File: src/rtl/sha256_round_ctrl.sv
// Control sequencer for one SHA-256 compression datapath: message load, K streaming,
// 64 rounds, hash update and digest handoff, chained across blocks until the last one.
module sha256_round_ctrl #(
  parameter int unsigned NUM_ROUNDS      = 64,
  parameter int unsigned WORDS_PER_BLOCK = 16,
  parameter int unsigned CNT_W           = 16
) (
  input  logic             clk,
  input  logic             rst,
  input  logic             start,
  input  logic             abort,
  input  logic             msg_valid,
  input  logic             msg_last,
  output logic             msg_ready,
  output logic             w_load,
  output logic [3:0]       w_idx,
  output logic             hash_init,
  output logic             ena_K_reg,
  output logic             round_en,
  output logic [5:0]       round_idx,
  output logic             w_from_msg,
  output logic             hash_update,
  output logic             digest_valid,
  input  logic             digest_ready,
  output logic             busy,
  output logic [CNT_W-1:0] blk_count
);

  localparam logic [5:0] LAST_ROUND = 6'(NUM_ROUNDS - 1);
  localparam logic [3:0] LAST_WORD  = 4'(WORDS_PER_BLOCK - 1);
  localparam logic [5:0] MSG_ROUNDS = 6'(WORDS_PER_BLOCK);

  typedef enum logic [2:0] {
    IDLE   = 3'd0,
    LOAD   = 3'd1,
    PRIME  = 3'd2,
    ROUND  = 3'd3,
    UPDATE = 3'd4,
    DONE   = 3'd5
  } state_t;

  state_t           state, state_n;
  logic [3:0]       w_idx_n;
  logic [5:0]       round_idx_n;
  logic [CNT_W-1:0] blk_count_n;
  logic             last_flag, last_flag_n;

  // Next state and counters; abort overrides every normal transition.
  always_comb begin
    state_n     = state;
    w_idx_n     = w_idx;
    round_idx_n = round_idx;
    blk_count_n = blk_count;
    last_flag_n = last_flag;
    if (abort) begin
      state_n     = IDLE;
      w_idx_n     = 4'd0;
      round_idx_n = 6'd0;
      blk_count_n = '0;
      last_flag_n = 1'b0;
    end else begin
      case (state)
        IDLE: begin
          if (start) begin
            state_n     = LOAD;
            w_idx_n     = 4'd0;
            blk_count_n = '0;
          end
        end
        LOAD: begin
          if (msg_valid) begin
            if (w_idx == LAST_WORD) begin
              w_idx_n     = 4'd0;
              last_flag_n = msg_last;
              state_n     = PRIME;
            end else begin
              w_idx_n = w_idx + 4'd1;
            end
          end
        end
        PRIME: begin
          round_idx_n = 6'd0;
          state_n     = ROUND;
        end
        ROUND: begin
          if (round_idx == LAST_ROUND) begin
            round_idx_n = 6'd0;
            state_n     = UPDATE;
          end else begin
            round_idx_n = round_idx + 6'd1;
          end
        end
        UPDATE: begin
          blk_count_n = blk_count + CNT_W'(1);
          state_n     = last_flag ? DONE : LOAD;
        end
        DONE: begin
          if (digest_ready) begin
            last_flag_n = 1'b0;
            state_n     = IDLE;
          end
        end
        default: state_n = IDLE;
      endcase
    end
  end

  // State, counters and outputs registered from the next-state decode.
  always_ff @(posedge clk) begin
    if (rst) begin
      state        <= IDLE;
      w_idx        <= 4'd0;
      round_idx    <= 6'd0;
      blk_count    <= '0;
      last_flag    <= 1'b0;
      msg_ready    <= 1'b0;
      hash_init    <= 1'b0;
      ena_K_reg    <= 1'b0;
      round_en     <= 1'b0;
      w_from_msg   <= 1'b0;
      hash_update  <= 1'b0;
      digest_valid <= 1'b0;
      busy         <= 1'b0;
    end else begin
      state        <= state_n;
      w_idx        <= w_idx_n;
      round_idx    <= round_idx_n;
      blk_count    <= blk_count_n;
      last_flag    <= last_flag_n;
      msg_ready    <= (state_n == LOAD);
      hash_init    <= (state == IDLE) && (state_n == LOAD);
      // K_register clears its counter when enable drops, so keep it high PRIME through round 63
      ena_K_reg    <= (state_n == PRIME) || (state_n == ROUND);
      round_en     <= (state_n == ROUND);
      w_from_msg   <= (state_n == ROUND) && (round_idx_n < MSG_ROUNDS);
      hash_update  <= (state_n == UPDATE);
      digest_valid <= (state_n == DONE);
      busy         <= (state_n != IDLE);
    end
  end

  assign w_load = msg_valid & msg_ready;

endmodule
File: config.mk
export PLATFORM = asap7
export DESIGN_NAME = sha256_round_ctrl
export DESIGN_NICKNAME = d
export VERILOG_FILES = /design/src/rtl/sha256_round_ctrl.sv
export SDC_FILE = /design/constraint.sdc
export NUM_CORES = 1
export LEC_CHECK = 0
export BUFFER_PORTS_ARGS = -buffer_cell BUFx4_ASAP7_75t_R
export CAP_MARGIN = 30
export CORE_AREA = 1.5 1.5 10 10.2
export CORNER = TC
export DETAILED_ROUTE_END_ITERATION = 16
export DIE_AREA = 0 0 11.5 11.7
export GPL_TIMING_DRIVEN = 0
export SETUP_SLACK_MARGIN = 40.0
export SLEW_MARGIN = 10
export SYNTH_ARGS = -nofsm -noshare
export SYNTH_HDL_FRONTEND = slang
export SYNTH_SLANG_ARGS = --single-unit
export TNS_END_PERCENT = 20
File: constraint.sdc
# times in ps, capacitances in fF
create_clock -name clk -period 745 [get_ports clk]
set_input_delay 111.75 -clock clk [delete_from_list [all_inputs] [get_ports clk]]
set_output_delay 111.75 -clock clk [all_outputs]
set_load 2 [all_outputs]
**Yosys cells after proc, flatten, opt, wreduce, memory -nomap -nowiden**

Index checks and enable logic that the tools add are counted.

- Add/subtract/negate cells: 3
- $mul: 0
- Div/mod/pow operators: 0
- $lt $le $gt $ge: 1
- Equal/unequal tests: 16
- Shift-type cells: 0
- Mux-type cells: 21
- Bitwise operators: 1
- Reduce and logical (&&, ||, !) cells: 12

Operators by type and width:

| operator | number |
|---|---|
| 16-bit one-hot mux with 2 select lines | 1 |
| 3-bit 2-to-1 mux | 7 |
| 3-bit one-hot mux with 6 select lines | 1 |
| 16-bit by 1-bit adder with 16-bit output (second input constant) | 1 |
| 16-bit 2-to-1 mux | 1 |
| 3-bit by 2-bit equality test with 1-bit output (second input constant) | 4 |
| 3-bit equality test (second input constant) | 4 |
| 4-bit 2-to-1 mux | 3 |
| 6-bit 2-to-1 mux | 2 |
| 6-bit one-hot mux with 2 select lines | 1 |
| 2-bit inequality test (second input constant) | 4 |
| 4-bit one-hot mux with 2 select lines | 1 |
| 6-bit by 1-bit adder with 6-bit output (second input constant) | 1 |
| 3-bit by 1-bit equality test with 1-bit output (second input constant) | 2 |
| 6-bit equality test (second input constant) | 1 |
| 6-bit by 5-bit < comparator with 1-bit output (second input constant) | 1 |
| 2-bit nonzero test | 3 |
| 4-bit by 1-bit adder with 4-bit output (second input constant) | 1 |
| 4-bit equality test (second input constant) | 1 |
| 4-bit AND reduction | 1 |
| 3-bit zero test | 1 |
| 1-bit 2-to-1 mux | 3 |
| 3-bit AND reduction | 1 |
| 3-bit nonzero test | 1 |
| 6 further kinds | 7 |

- Flip-flop bits (word level): 38
- Bits in latches: 0
- Bits in writable memories: 0
- ROM bits: 0
- Output and inout bits: 35
- Logic and storage cells: 67
- Memories: 0

**Longest topological paths before layout**

Gate-level depths: netlist of the first run.

- Depth in word-level cells: 7
- Depth in mapped cells: 7

**Least setup slack after synthesis of the first run**

OpenSTA, ideal clock, no wires.

- Path kind: input to register
- From: input port start
- To: register blk_count[3]
- Data arrival time: 255.8 ps
- Required time: 724.7 ps
- Setup slack: 469.0 ps
- Stages on the path: 6
- Path buffers: 1
- Cells stage by stage: INVx1 > AO21x1 > BUFx3 > OR4x1 > NAND2x1 > AND3x1

- Longest elaborated chain between the ends: 2

Ends and longest elaborated chain:

| element | line | text |
|---|---|---|
| start: declaration | 10 | `input logic start,` |
| 2-bit inequality test (no source line) | - |  |
| 2-bit AND reduction (no source line) | - |  |
| end signal: assignment | 128 | `blk_count <= blk_count_n;` |
| end: declaration | 26 | `output logic [CNT_W-1:0] blk_count` |

No other way between the ends.
A chain may end at the register's enable or synchronous reset.

==> flow_summary.yaml, run 1 <==
run_status:
  run_status: "finished clean"
clocking:
  htreeDepth: 2
  clock-sinks: 37
  cts_resized: 0
  tritoncts.num_buffers: 5
  cts-hold-fix-buffers: 0
  cts.clk_slew.worst_paths_ps: 34
  cts_setup_buffers: 0
  worstSkewPairLatency_ps: 54
  clock_tree.root_cell: "BUFx2_ASAP7_75t_R"
  cts_tree: "done"
  clk_path_buf_depth: 2
global_route:
  first_pass_grt_wire_length_um: 872
  groute.usage.overall: 0.0494
  maximum_number_of_pins_on_one_net_before_global_route_repair: 12
  grt_pass1_vias: 1876
  grt_overflow: 0
power:
  pwr-share-seq: 0.563
  share_clk_of_total_power: 0.372
  internal_power_of_the_cells_uw: 80.8
  ir_worst_vdd_mv: 0.824
  netSwitchingFraction: 0.225
  lkg_pwr_nw: 35.4
  p_per_area_nw_per_um2: 3080
  totalPowerFinal_uw: 104
  net-switching-power_uw: 23.4
  combinationalPowerShare: 0.065
sta:
  final_min_period_over_clock_period: 0.431
  max_freq_mhz: 3110
  grt_setup_unrepaired: "no"
  finClkSkew_ps: 5.54
  maxSlewHeadroom: 0.804
  setup-tns-final_ps: 0
  final.min_clock_period_ps: 321
  hold_viol_final: 0
  finalMaxSlewViolations: 0
  finalSetupViolations: 0
  worst_slew_pin_slew_ps: 62.6
  final_critical_path_setup_slack_ps: 424
floorplanning:
  floorplan.rows: 31
  num_io_pins: 42
  floorplan.die_area_um2: 135
  die-width_um: 11.5
  dieHeight_um: 11.7
  core_area_um2: 71.0
  initial_core_util: 0.382
critical_path:
  critical_path_arrival_ps: 210
  end_kind: "output pin"
  r2r_start: "blk_count[0]$_SDFFE_PP0P_"
  ff2ff_path_depth: 6
  worstSetupStartpointType: "flip-flop"
  path_class: "reg2out"
  critical_path_peak_fanout: 8
  required_ps: 633
  crit_startpoint: "state[1]$_SDFF_PP0_"
min_path:
  min_path_cells: 1
  min-delay-start: "w_idx[3]$_SDFFE_PP0P_"
  hp-class: "reg2reg"
yosys:
  synthArstFlopShare: 0
  yosys_register_bits: 37
  syn_avg_cell_area_um2: 0.123
  synthesis.nets: 228
  yosysSeqAreaShare: 0.398
  netlist_area_um2: 27.1
  synth-main-ff-cell: "DFFHQNx1_ASAP7_75t_R"
  synth_cell_types: 27
  syn_inst: 221
  yosys_warnings: 1
final_layout:
  final_layout_size_suffix_gt1_frac: 0.359
  multi_input_comb_area_um2: 13.7
  layout.cells.most_common_list: "41 x INVx1_ASAP7_75t_R, 41 x BUFx4_ASAP7_75t_R, 37 x DFFHQNx1_ASAP7_75t_R"
  design.final.nets: 276
  num-fill-cells: 387
  n_antenna_cell: 0
  seq_area_um2: 10.8
  syn2layout_area_growth_pct: 25.3
drt:
  first_iter_violations: 34
  drt-wirelength-per-cell_um: 1.57
  detail_route.wirelength_um: 521
  total_via_count_in_the_routed_design: 1944
  drc: 0
  first_pass_iteration_count_of_the_detailed_router: 2
  drt.antenna.violating_nets: 0
  detail_route.vias_per_cell: 5.86
place:
  port_buffers: 41
  place_congestion: 0.502
  dp.final_hpwl_um: 402
  post-place-ws_ps: 428
job:
  max_cap_viol_count: 0
[cell usage after synthesis, types with 3 or more instances]
cell                  instances  area share
AND2x2_ASAP7_75t_R           13       0.042
OA21x2_ASAP7_75t_R           11       0.041
AO21x1_ASAP7_75t_R           12       0.039
DFFHQNx1_ASAP7_75t_R         37        0.40
AND3x1_ASAP7_75t_R            9       0.029
OA211x2_ASAP7_75t_R           3       0.013
XNOR2x1_ASAP7_75t_R           4       0.026
OR3x1_ASAP7_75t_R            15       0.048
AOI21x1_ASAP7_75t_R           4       0.017
OAI21x1_ASAP7_75t_R           4       0.017
NOR2x1_ASAP7_75t_R           10       0.032
BUFx2_ASAP7_75t_R             6       0.016
XNOR2x2_ASAP7_75t_R           4       0.024
NAND2x1_ASAP7_75t_R          14       0.045
OR5x1_ASAP7_75t_R             8       0.034
OR2x2_ASAP7_75t_R             5       0.016
INVx1_ASAP7_75t_R            41       0.066
OR4x1_ASAP7_75t_R             9       0.034
[per-layer routing]
layer / GRT usage / share of wire / routed length (µm) / up-vias
M7: 0 / 0 / 0 / -
M6: 0 / 0 / 0 / 0
M5: 0.0156 / 0.035 / 18 / 0
M4: 0.0245 / 0.081 / 42 / 23
M3: 0.0872 / 0.43 / 223 / 86
M2: 0.116 / 0.45 / 237 / 1014
M1: - / - / - / 821
[metrics by stage]
stage	area (µm²)	utilization	cells	hold slack [ps]
after floorplan	27.1	-	221	61.8
after global placement	33.1	0.466	324	67.3
after detailed placement	33.1	0.466	324	67.2
after CTS	33.9	0.478	332	67.4
after global routing	33.9	0.478	332	69.5
final	33.9	0.478	332	68.0
[cells by family (layout without fill, tap and decap cells)]
family,after synthesis,in the layout,synth area share
flops,37,37,0.398
buf+inv,50,99,0.0942
simple gates,88,88,0.307
compound gates,38,38,0.150
xor+xnor,8,8,0.0495
[critical path: stages (launching register included)]
cell                  delay [ps]
DFFHQNx1_ASAP7_75t_R          74
INVx1_ASAP7_75t_R             43
BUFx4_ASAP7_75t_R             40
[final cells by class]
type / count / share of cell area
inverter: 41 / 0.0529
clock buffer: 8 / 0.0249
sequential: 37 / 0.318
timing repair buffer: 41 / 0.123
tap: 62 / 0.0533
buffer: 9 / 0.0224
multi-input combinational: 134 / 0.405
[worst paths after layout]
check                                   end  slack [ps]
setup reg to reg  blk_count[9]$_SDFFE_PP0P_         457
hold reg to reg       w_idx[3]$_SDFFE_PP0P_          68
hold / removal        w_idx[3]$_SDFFE_PP0P_          68
setup / recovery                  ena_K_reg         424
[sequential cells by signal, summed over array words and instances, names as in the netlist, 3 cells and up]
register	flops
w_idx	4
blk_count	16
state	3
round_idx	6
[power by group through the flow]
stage,clock network [mW],registers (mW),logic (mW)
6_report,0.0388,0.0587,0.00674
5_1_grt,0.0413,0.0587,0.00714
3_3_place_gp,0,0.0614,0.00684
4_1_cts,0.0393,0.0587,0.00684
2_1_floorplan,0,0.0614,0.00458
3_5_place_dp,0,0.0614,0.00682
Note: power is estimated with default switching activity, not from simulation.
==> run 2: changes to the inputs <==
Clock period 745 ps to 270 ps, I/O delays scaled along.
==> run 2 against run 1 <==
The run now ends with setup timing unresolved. Power increased to 2.8 times the previous value. Sequential power increased to 2.8 times the previous value. Core utilization increased by 3.1 points. Register-to-register slack got worse by 460 ps. Clock skew decreased by 0.39 ps. Final area increased by 6.6%. Die area unchanged. Combinational power increased to 3.5 times the previous value. Via count increased by 3.7%. Hold slack got worse by 57 ps. Non-clock buffer count increased by 14. Highest routed layer unchanged.
==> flow_summary.yaml, run 2 (synthesis results as in run 1) <==
floorplanning:
  initial_core_util: 0.382
  floorplan.rows: 31
  num_io_pins: 42
  die-width_um: 11.5
  dieHeight_um: 11.7
  floorplan.die_area_um2: 135
  core_area_um2: 71.0
run_status:
  run_status: "finished, violations left"
  violated_checks: "setup timing"
clocking:
  clock_tree.root_cell: "BUFx2_ASAP7_75t_R"
  clock-sinks: 37
  htreeDepth: 2
  cts-hold-fix-buffers: 0
  cts_tree: "done"
  worstSkewPairLatency_ps: 54
  clk_path_buf_depth: 2
  cts.clk_slew.worst_paths_ps: 36
  tritoncts.num_buffers: 5
min_path:
  min-delay-start: "msg_last"
  min_path_cells: 2
  min_to: "last_flag$_SDFFE_PP0P_"
  hp-class: "in2reg"
global_route:
  maximum_number_of_pins_on_one_net_before_global_route_repair: 12
  grt_overflow: 0
  groute.usage.overall: 0.0513
  grt_pass1_vias: 1881
  first_pass_grt_wire_length_um: 899
critical_path:
  r2r_setup_slack_ps: -6
  end_kind: "flip-flop"
  path_class: "reg2reg"
  r2r_start: "blk_count[2]$_SDFFE_PP0P_"
  critical_path_arrival_ps: 318
  worstSetupStartpointType: "flip-flop"
  required_ps: 312
  ff2ff_path_depth: 6
  critical_path_peak_fanout: 8
  worstReg2RegEnd: "blk_count[9]$_SDFFE_PP0P_"
final_layout:
  final_layout_size_suffix_gt1_frac: 0.444
  layout_commonest_cell: "BUFx4_ASAP7_75t_R"
  num-fill-cells: 395
  fin_util: 0.509
  layout.cells.most_common_list: "39 x BUFx4_ASAP7_75t_R, 37 x INVx1_ASAP7_75t_R, 33 x DFFHQNx1_ASAP7_75t_R"
  reg_top3: "blk_count: 16 flops, round_idx: 6 flops, w_idx: 4 flops"
  n_antenna_cell: 0
  largest-register: "blk_count"
  largest_register_ff_count: 16
  syn2layout_area_growth_pct: 33.5
  design.final.nets: 290
drt:
  total_via_count_in_the_routed_design: 2015
  detail_route.vias_per_cell: 5.82
  drc: 0
  first_iter_violations: 49
  drt.antenna.violating_nets: 0
  first_pass_iteration_count_of_the_detailed_router: 3
  drt-wirelength-per-cell_um: 1.60
  detail_route.wirelength_um: 553
place:
  port_buffers: 41
  dp.final_hpwl_um: 405
  place_congestion: 0.503
sta:
  maxSlewHeadroom: 0.804
  finalSetupViolations: 2
  finalMaxSlewViolations: 0
  final_min_period_over_clock_period: 1.02
  worst_slew_pin_slew_ps: 62.6
  grt_setup_unrepaired: "yes"
  final_critical_path_setup_slack_ps: -5.96
  finClkSkew_ps: 5.15
  max_freq_mhz: 3620
  final.min_clock_period_ps: 276
  hold_viol_final: 0
  worst_hold_margin_ps: 11.4
power:
  ir_worst_vdd_mv: 2.50
  lkg_pwr_nw: 40.4
  totalPowerFinal_uw: 293
  p_per_area_nw_per_um2: 8100
job:
  max_cap_viol_count: 0
==> run 2: area by class of cell <==
class / count / area, µm² / share of cell area
Buffer: 9 / 1.08 / 0.0299
Clock buffer: 8 / 0.846 / 0.0234
Inverter: 41 / 1.87 / 0.0516
Multi-Input combinational cell: 134 / 14.1 / 0.389
Sequential cell: 37 / 10.8 / 0.300
Tap cell: 62 / 1.81 / 0.0500
Timing Repair Buffer: 55 / 5.64 / 0.156
==> run 2: where the power goes <==
part           switching [mW]  total, mW  leakage (nW)  internal, mW
sequential           0.000302      0.162          8.32         0.162
combinational          0.0120     0.0233          31.1        0.0112
clock                  0.0542      0.108          1.02        0.0534
==> run 2: per-stage QoR <==
stage          cells  setup TNS (ps)  area, µm²  setup WS, ps
2_1_floorplan    221           -3.44       27.1         -3.44
3_3_place_gp     324           -71.7       33.1         -17.2
3_5_place_dp     324           -75.3       33.1         -17.3
4_1_cts          341           -13.4       35.2         -7.79
5_1_grt          346           -38.1       36.1         -14.6
6_report         346           -7.89       36.1         -5.96
==> run 2: what timing repair did <==
action	in CTS	in global routing
gates resized for setup	19	17
setup buffers	8	5
pin swaps	25	33
cloned	1	0
endpoints found under the setup margin	32	32
endpoints found under the hold margin	0	0
==> run 2: worst max path at each step <==
stage	cells after the start	slack (ps)	to	start
floorplan	6	-3	blk_count[9]$_SDFFE_PP0P_	blk_count[0]$_SDFFE_PP0P_
global placement	6	-17	blk_count[9]$_SDFFE_PP0P_	blk_count[0]$_SDFFE_PP0P_
detailed placement	6	-17	blk_count[9]$_SDFFE_PP0P_	blk_count[0]$_SDFFE_PP0P_
CTS	6	-8	blk_count[9]$_SDFFE_PP0P_	blk_count[2]$_SDFFE_PP0P_
global route	6	-15	blk_count[9]$_SDFFE_PP0P_	blk_count[2]$_SDFFE_PP0P_
finish	6	-6	blk_count[9]$_SDFFE_PP0P_	blk_count[2]$_SDFFE_PP0P_
==> run 2: metal layers <==
metal | share of wire | GRT usage | routed length [µm] | up-vias
M3 | 0.45 | 0.0927 | 247 | 104
M7 | 0 | 0 | 0 | -
M1 | - | - | - | 849
M2 | 0.43 | 0.120 | 237 | 1034
M6 | 0 | 0 | 0 | 0
M4 | 0.087 | 0.0202 | 48 | 28
M5 | 0.036 | 0.0190 | 20 | 0
==> run 2: critical path: stages (launching register included) <==
cell,delay [ps]
DFFHQNx1_ASAP7_75t_R,66
OR5x1_ASAP7_75t_R,57
OR2x2_ASAP7_75t_R,29
BUFx6f_ASAP7_75t_R,20
OR5x1_ASAP7_75t_R,55
XNOR2x1_ASAP7_75t_R,17
AND2x4_ASAP7_75t_R,20
==> run 3: changes to the inputs <==
Settings changed: CORE_AREA 1.5 1.5 10 10.2 to 1.5 1.5 7.9 12.9, DIE_AREA 0 0 11.5 11.7 to 0 0 9.4 14.4, MAX_ROUTING_LAYER from default to M5.
==> run 3 against run 2 <==
The flow now finishes without violations. Final area is 1.7% higher. Global-route usage is 1.8 points higher. Clock-buffer cell count is 2 lower. Final cell count is 6.6% higher. Via count is 0.45% lower. Critical path depth stayed put. Largest cell class unchanged.
==> flow_summary.yaml, run 3 (synthesis results as in run 1) <==
floorplanning:
  floorplan.rows: 41
  num_io_pins: 42
  die-width_um: 9.40
  core_area_um2: 70.5
  floorplan.die_area_um2: 135
  initial_core_util: 0.384
  dieHeight_um: 14.4
sta:
  worst_slew_pin_slew_ps: 64.0
  worst_hold_margin_ps: 13.6
  final_min_period_over_clock_period: 0.972
  setup-tns-final_ps: 0
  maxSlewHeadroom: 0.800
  finalMaxSlewViolations: 0
  final_critical_path_setup_slack_ps: 7.58
  finClkSkew_ps: 3.72
  grt_setup_unrepaired: "yes"
  hold_viol_final: 0
  final.min_clock_period_ps: 262
  max_freq_mhz: 3810
  finalSetupViolations: 0
drt:
  detail_route.vias_per_cell: 5.44
  total_via_count_in_the_routed_design: 2006
  drt.antenna.violating_nets: 0
  detail_route.wirelength_um: 571
  drt-wirelength-per-cell_um: 1.55
  drc: 0
  first_pass_iteration_count_of_the_detailed_router: 3
  first_iter_violations: 18
critical_path:
  ff2ff_path_depth: 6
  cp_num_buf_inv: 1
  critical_path_arrival_ps: 309
  critical_path_peak_fanout: 8
  cp_common_cell: "OR5x1_ASAP7_75t_R"
  crit_startpoint: "blk_count[1]$_SDFFE_PP0P_"
  required_ps: 317
  critical_path.top_delay_family: "simple AND/OR/NAND/NOR gates"
  path_cells: "OR5x1 -> OR2x2 -> BUFx6f -> OR5x1 -> XNOR2x1 -> AND2x4"
  path_class: "reg2reg"
  end_kind: "flip-flop"
  r2r_setup_slack_ps: 8
  r2r_start: "blk_count[1]$_SDFFE_PP0P_"
  crit_slowest_cell: "OR5x1_ASAP7_75t_R"
  cp_slowest_stage_delay_ps: 61
  worstSetupStartpointType: "flip-flop"
  worstReg2RegEnd: "blk_count[9]$_SDFFE_PP0P_"
final_layout:
  finalInstanceArea_um2: 36.8
  layout_commonest_cell: "BUFx4_ASAP7_75t_R"
  design.final.nets: 293
  num-fill-cells: 417
  final_layout_size_suffix_gt1_frac: 0.439
  n_antenna_cell: 0
  largest-register: "blk_count"
  reg_top3: "blk_count: 16 flops, round_idx: 6 flops, w_idx: 4 flops"
  layout.cells.most_common_list: "45 x BUFx4_ASAP7_75t_R, 37 x INVx1_ASAP7_75t_R, 35 x DFFHQNx1_ASAP7_75t_R"
  largest_register_ff_count: 16
  syn2layout_area_growth_pct: 35.8
place:
  post-place-ws_ps: -20.3
  place_congestion: 0.569
  port_buffers: 41
  dp.final_hpwl_um: 442
  placement_stage_cell_area_um2: 33.7
global_route:
  maximum_number_of_pins_on_one_net_before_global_route_repair: 13
  first_pass_grt_wire_length_um: 913
  groute.usage.overall: 0.0695
  grt_overflow: 0
  grt_pass1_vias: 2035
clocking:
  cts.clk_slew.worst_paths_ps: 22
  tritoncts.num_buffers: 5
  cts_tree: "done"
  clock-sinks: 37
  htreeDepth: 2
  clock_tree.root_cell: "BUFx4_ASAP7_75t_R"
  clk_path_buf_depth: 2
  cts-hold-fix-buffers: 0
  worstSkewPairLatency_ps: 57
min_path:
  min_to: "last_flag$_SDFFE_PP0P_"
  min-delay-start: "msg_last"
  hp-class: "in2reg"
  min_path_cells: 2
power:
  p_per_area_nw_per_um2: 7990
  ir_worst_vdd_mv: 2.38
  lkg_pwr_nw: 40.6
run_status:
  run_status: "finished clean"
job:
  max_cap_viol_count: 0
-- run 3: cell types whose count changed in the layout (fill, tap and decap cells not counted), moves of 3 or more --
cell                change
BUFx3_ASAP7_75t_R       +7
BUFx2_ASAP7_75t_R       -6
BUFx4_ASAP7_75t_R       +6
BUFx6f_ASAP7_75t_R      -3
-- run 3: final cells by class --
type | count | area (µm²) | share of cell area
clock buffer | 6 | 0.714 | 0.0194
inverter | 41 | 1.87 | 0.0508
tap | 82 | 2.39 | 0.0650
multi-input combinational | 134 | 14.1 | 0.383
sequential | 37 | 10.8 | 0.294
clock inverter | 2 | 0.146 | 0.00397
buffer | 9 | 0.933 | 0.0254
timing repair buffer | 58 | 5.83 | 0.159
-- run 3: worst max-delay path by stage --
stage / cells past startpoint / slack (ps) / end
global placement: 6 / -17 / blk_count[9]$_SDFFE_PP0P_
CTS: 6 / 7 / blk_count[10]$_SDFFE_PP0P_
finish: 6 / 8 / blk_count[9]$_SDFFE_PP0P_
detailed placement: 6 / -20 / blk_count[9]$_SDFFE_PP0P_
floorplan: 6 / -3 / blk_count[9]$_SDFFE_PP0P_
global route: 6 / -0.2 / blk_count[9]$_SDFFE_PP0P_
-- run 3: worst register-to-register path: stages (launching register included) --
cell and delay, ps:
DFFHQNx1_ASAP7_75t_R 56, OR5x1_ASAP7_75t_R 61, OR2x2_ASAP7_75t_R 31, BUFx6f_ASAP7_75t_R 20, OR5x1_ASAP7_75t_R 48, XNOR2x1_ASAP7_75t_R 18, AND2x4_ASAP7_75t_R 21
-- run 3: stage by stage --
| step | instances | utilization | total power [mW] |
|---|---|---|---|
| after global routing | 369 | 0.521 | 0.303 |
| after global placement | 344 | 0.477 | 0.188 |
| after floorplan | 221 | - | 0.182 |
| after detailed placement | 344 | 0.477 | 0.188 |
| final | 369 | 0.521 | 0.294 |
| after CTS | 362 | 0.503 | 0.293 |
-- run 3: timing repair --
action,in CTS,in global routing
gates cloned,0,1
setup buffers,10,6
pin swaps,7,37
endpoints found under the hold margin,0,0
gates resized for setup,4,25
endpoints found under the setup margin,32,33
-- run 3: power by group --
part           leakage, nW  internal (mW)  switching, mW  total (mW)
combinational         31.3         0.0104         0.0119      0.0223
sequential            8.21          0.162       0.000306       0.162
clock                 1.06         0.0520         0.0572       0.109
-- run 3: per-layer routing --
metal  wire length, µm  vias to the layer above  track usage
M2                 199                     1048       0.0904
M4                  35                       26       0.0227
M5                  28                        0       0.0247
M1                   -                      855            -
M3                 308                       77        0.120
M6                   0                        0            -
M7                   0                        -            -
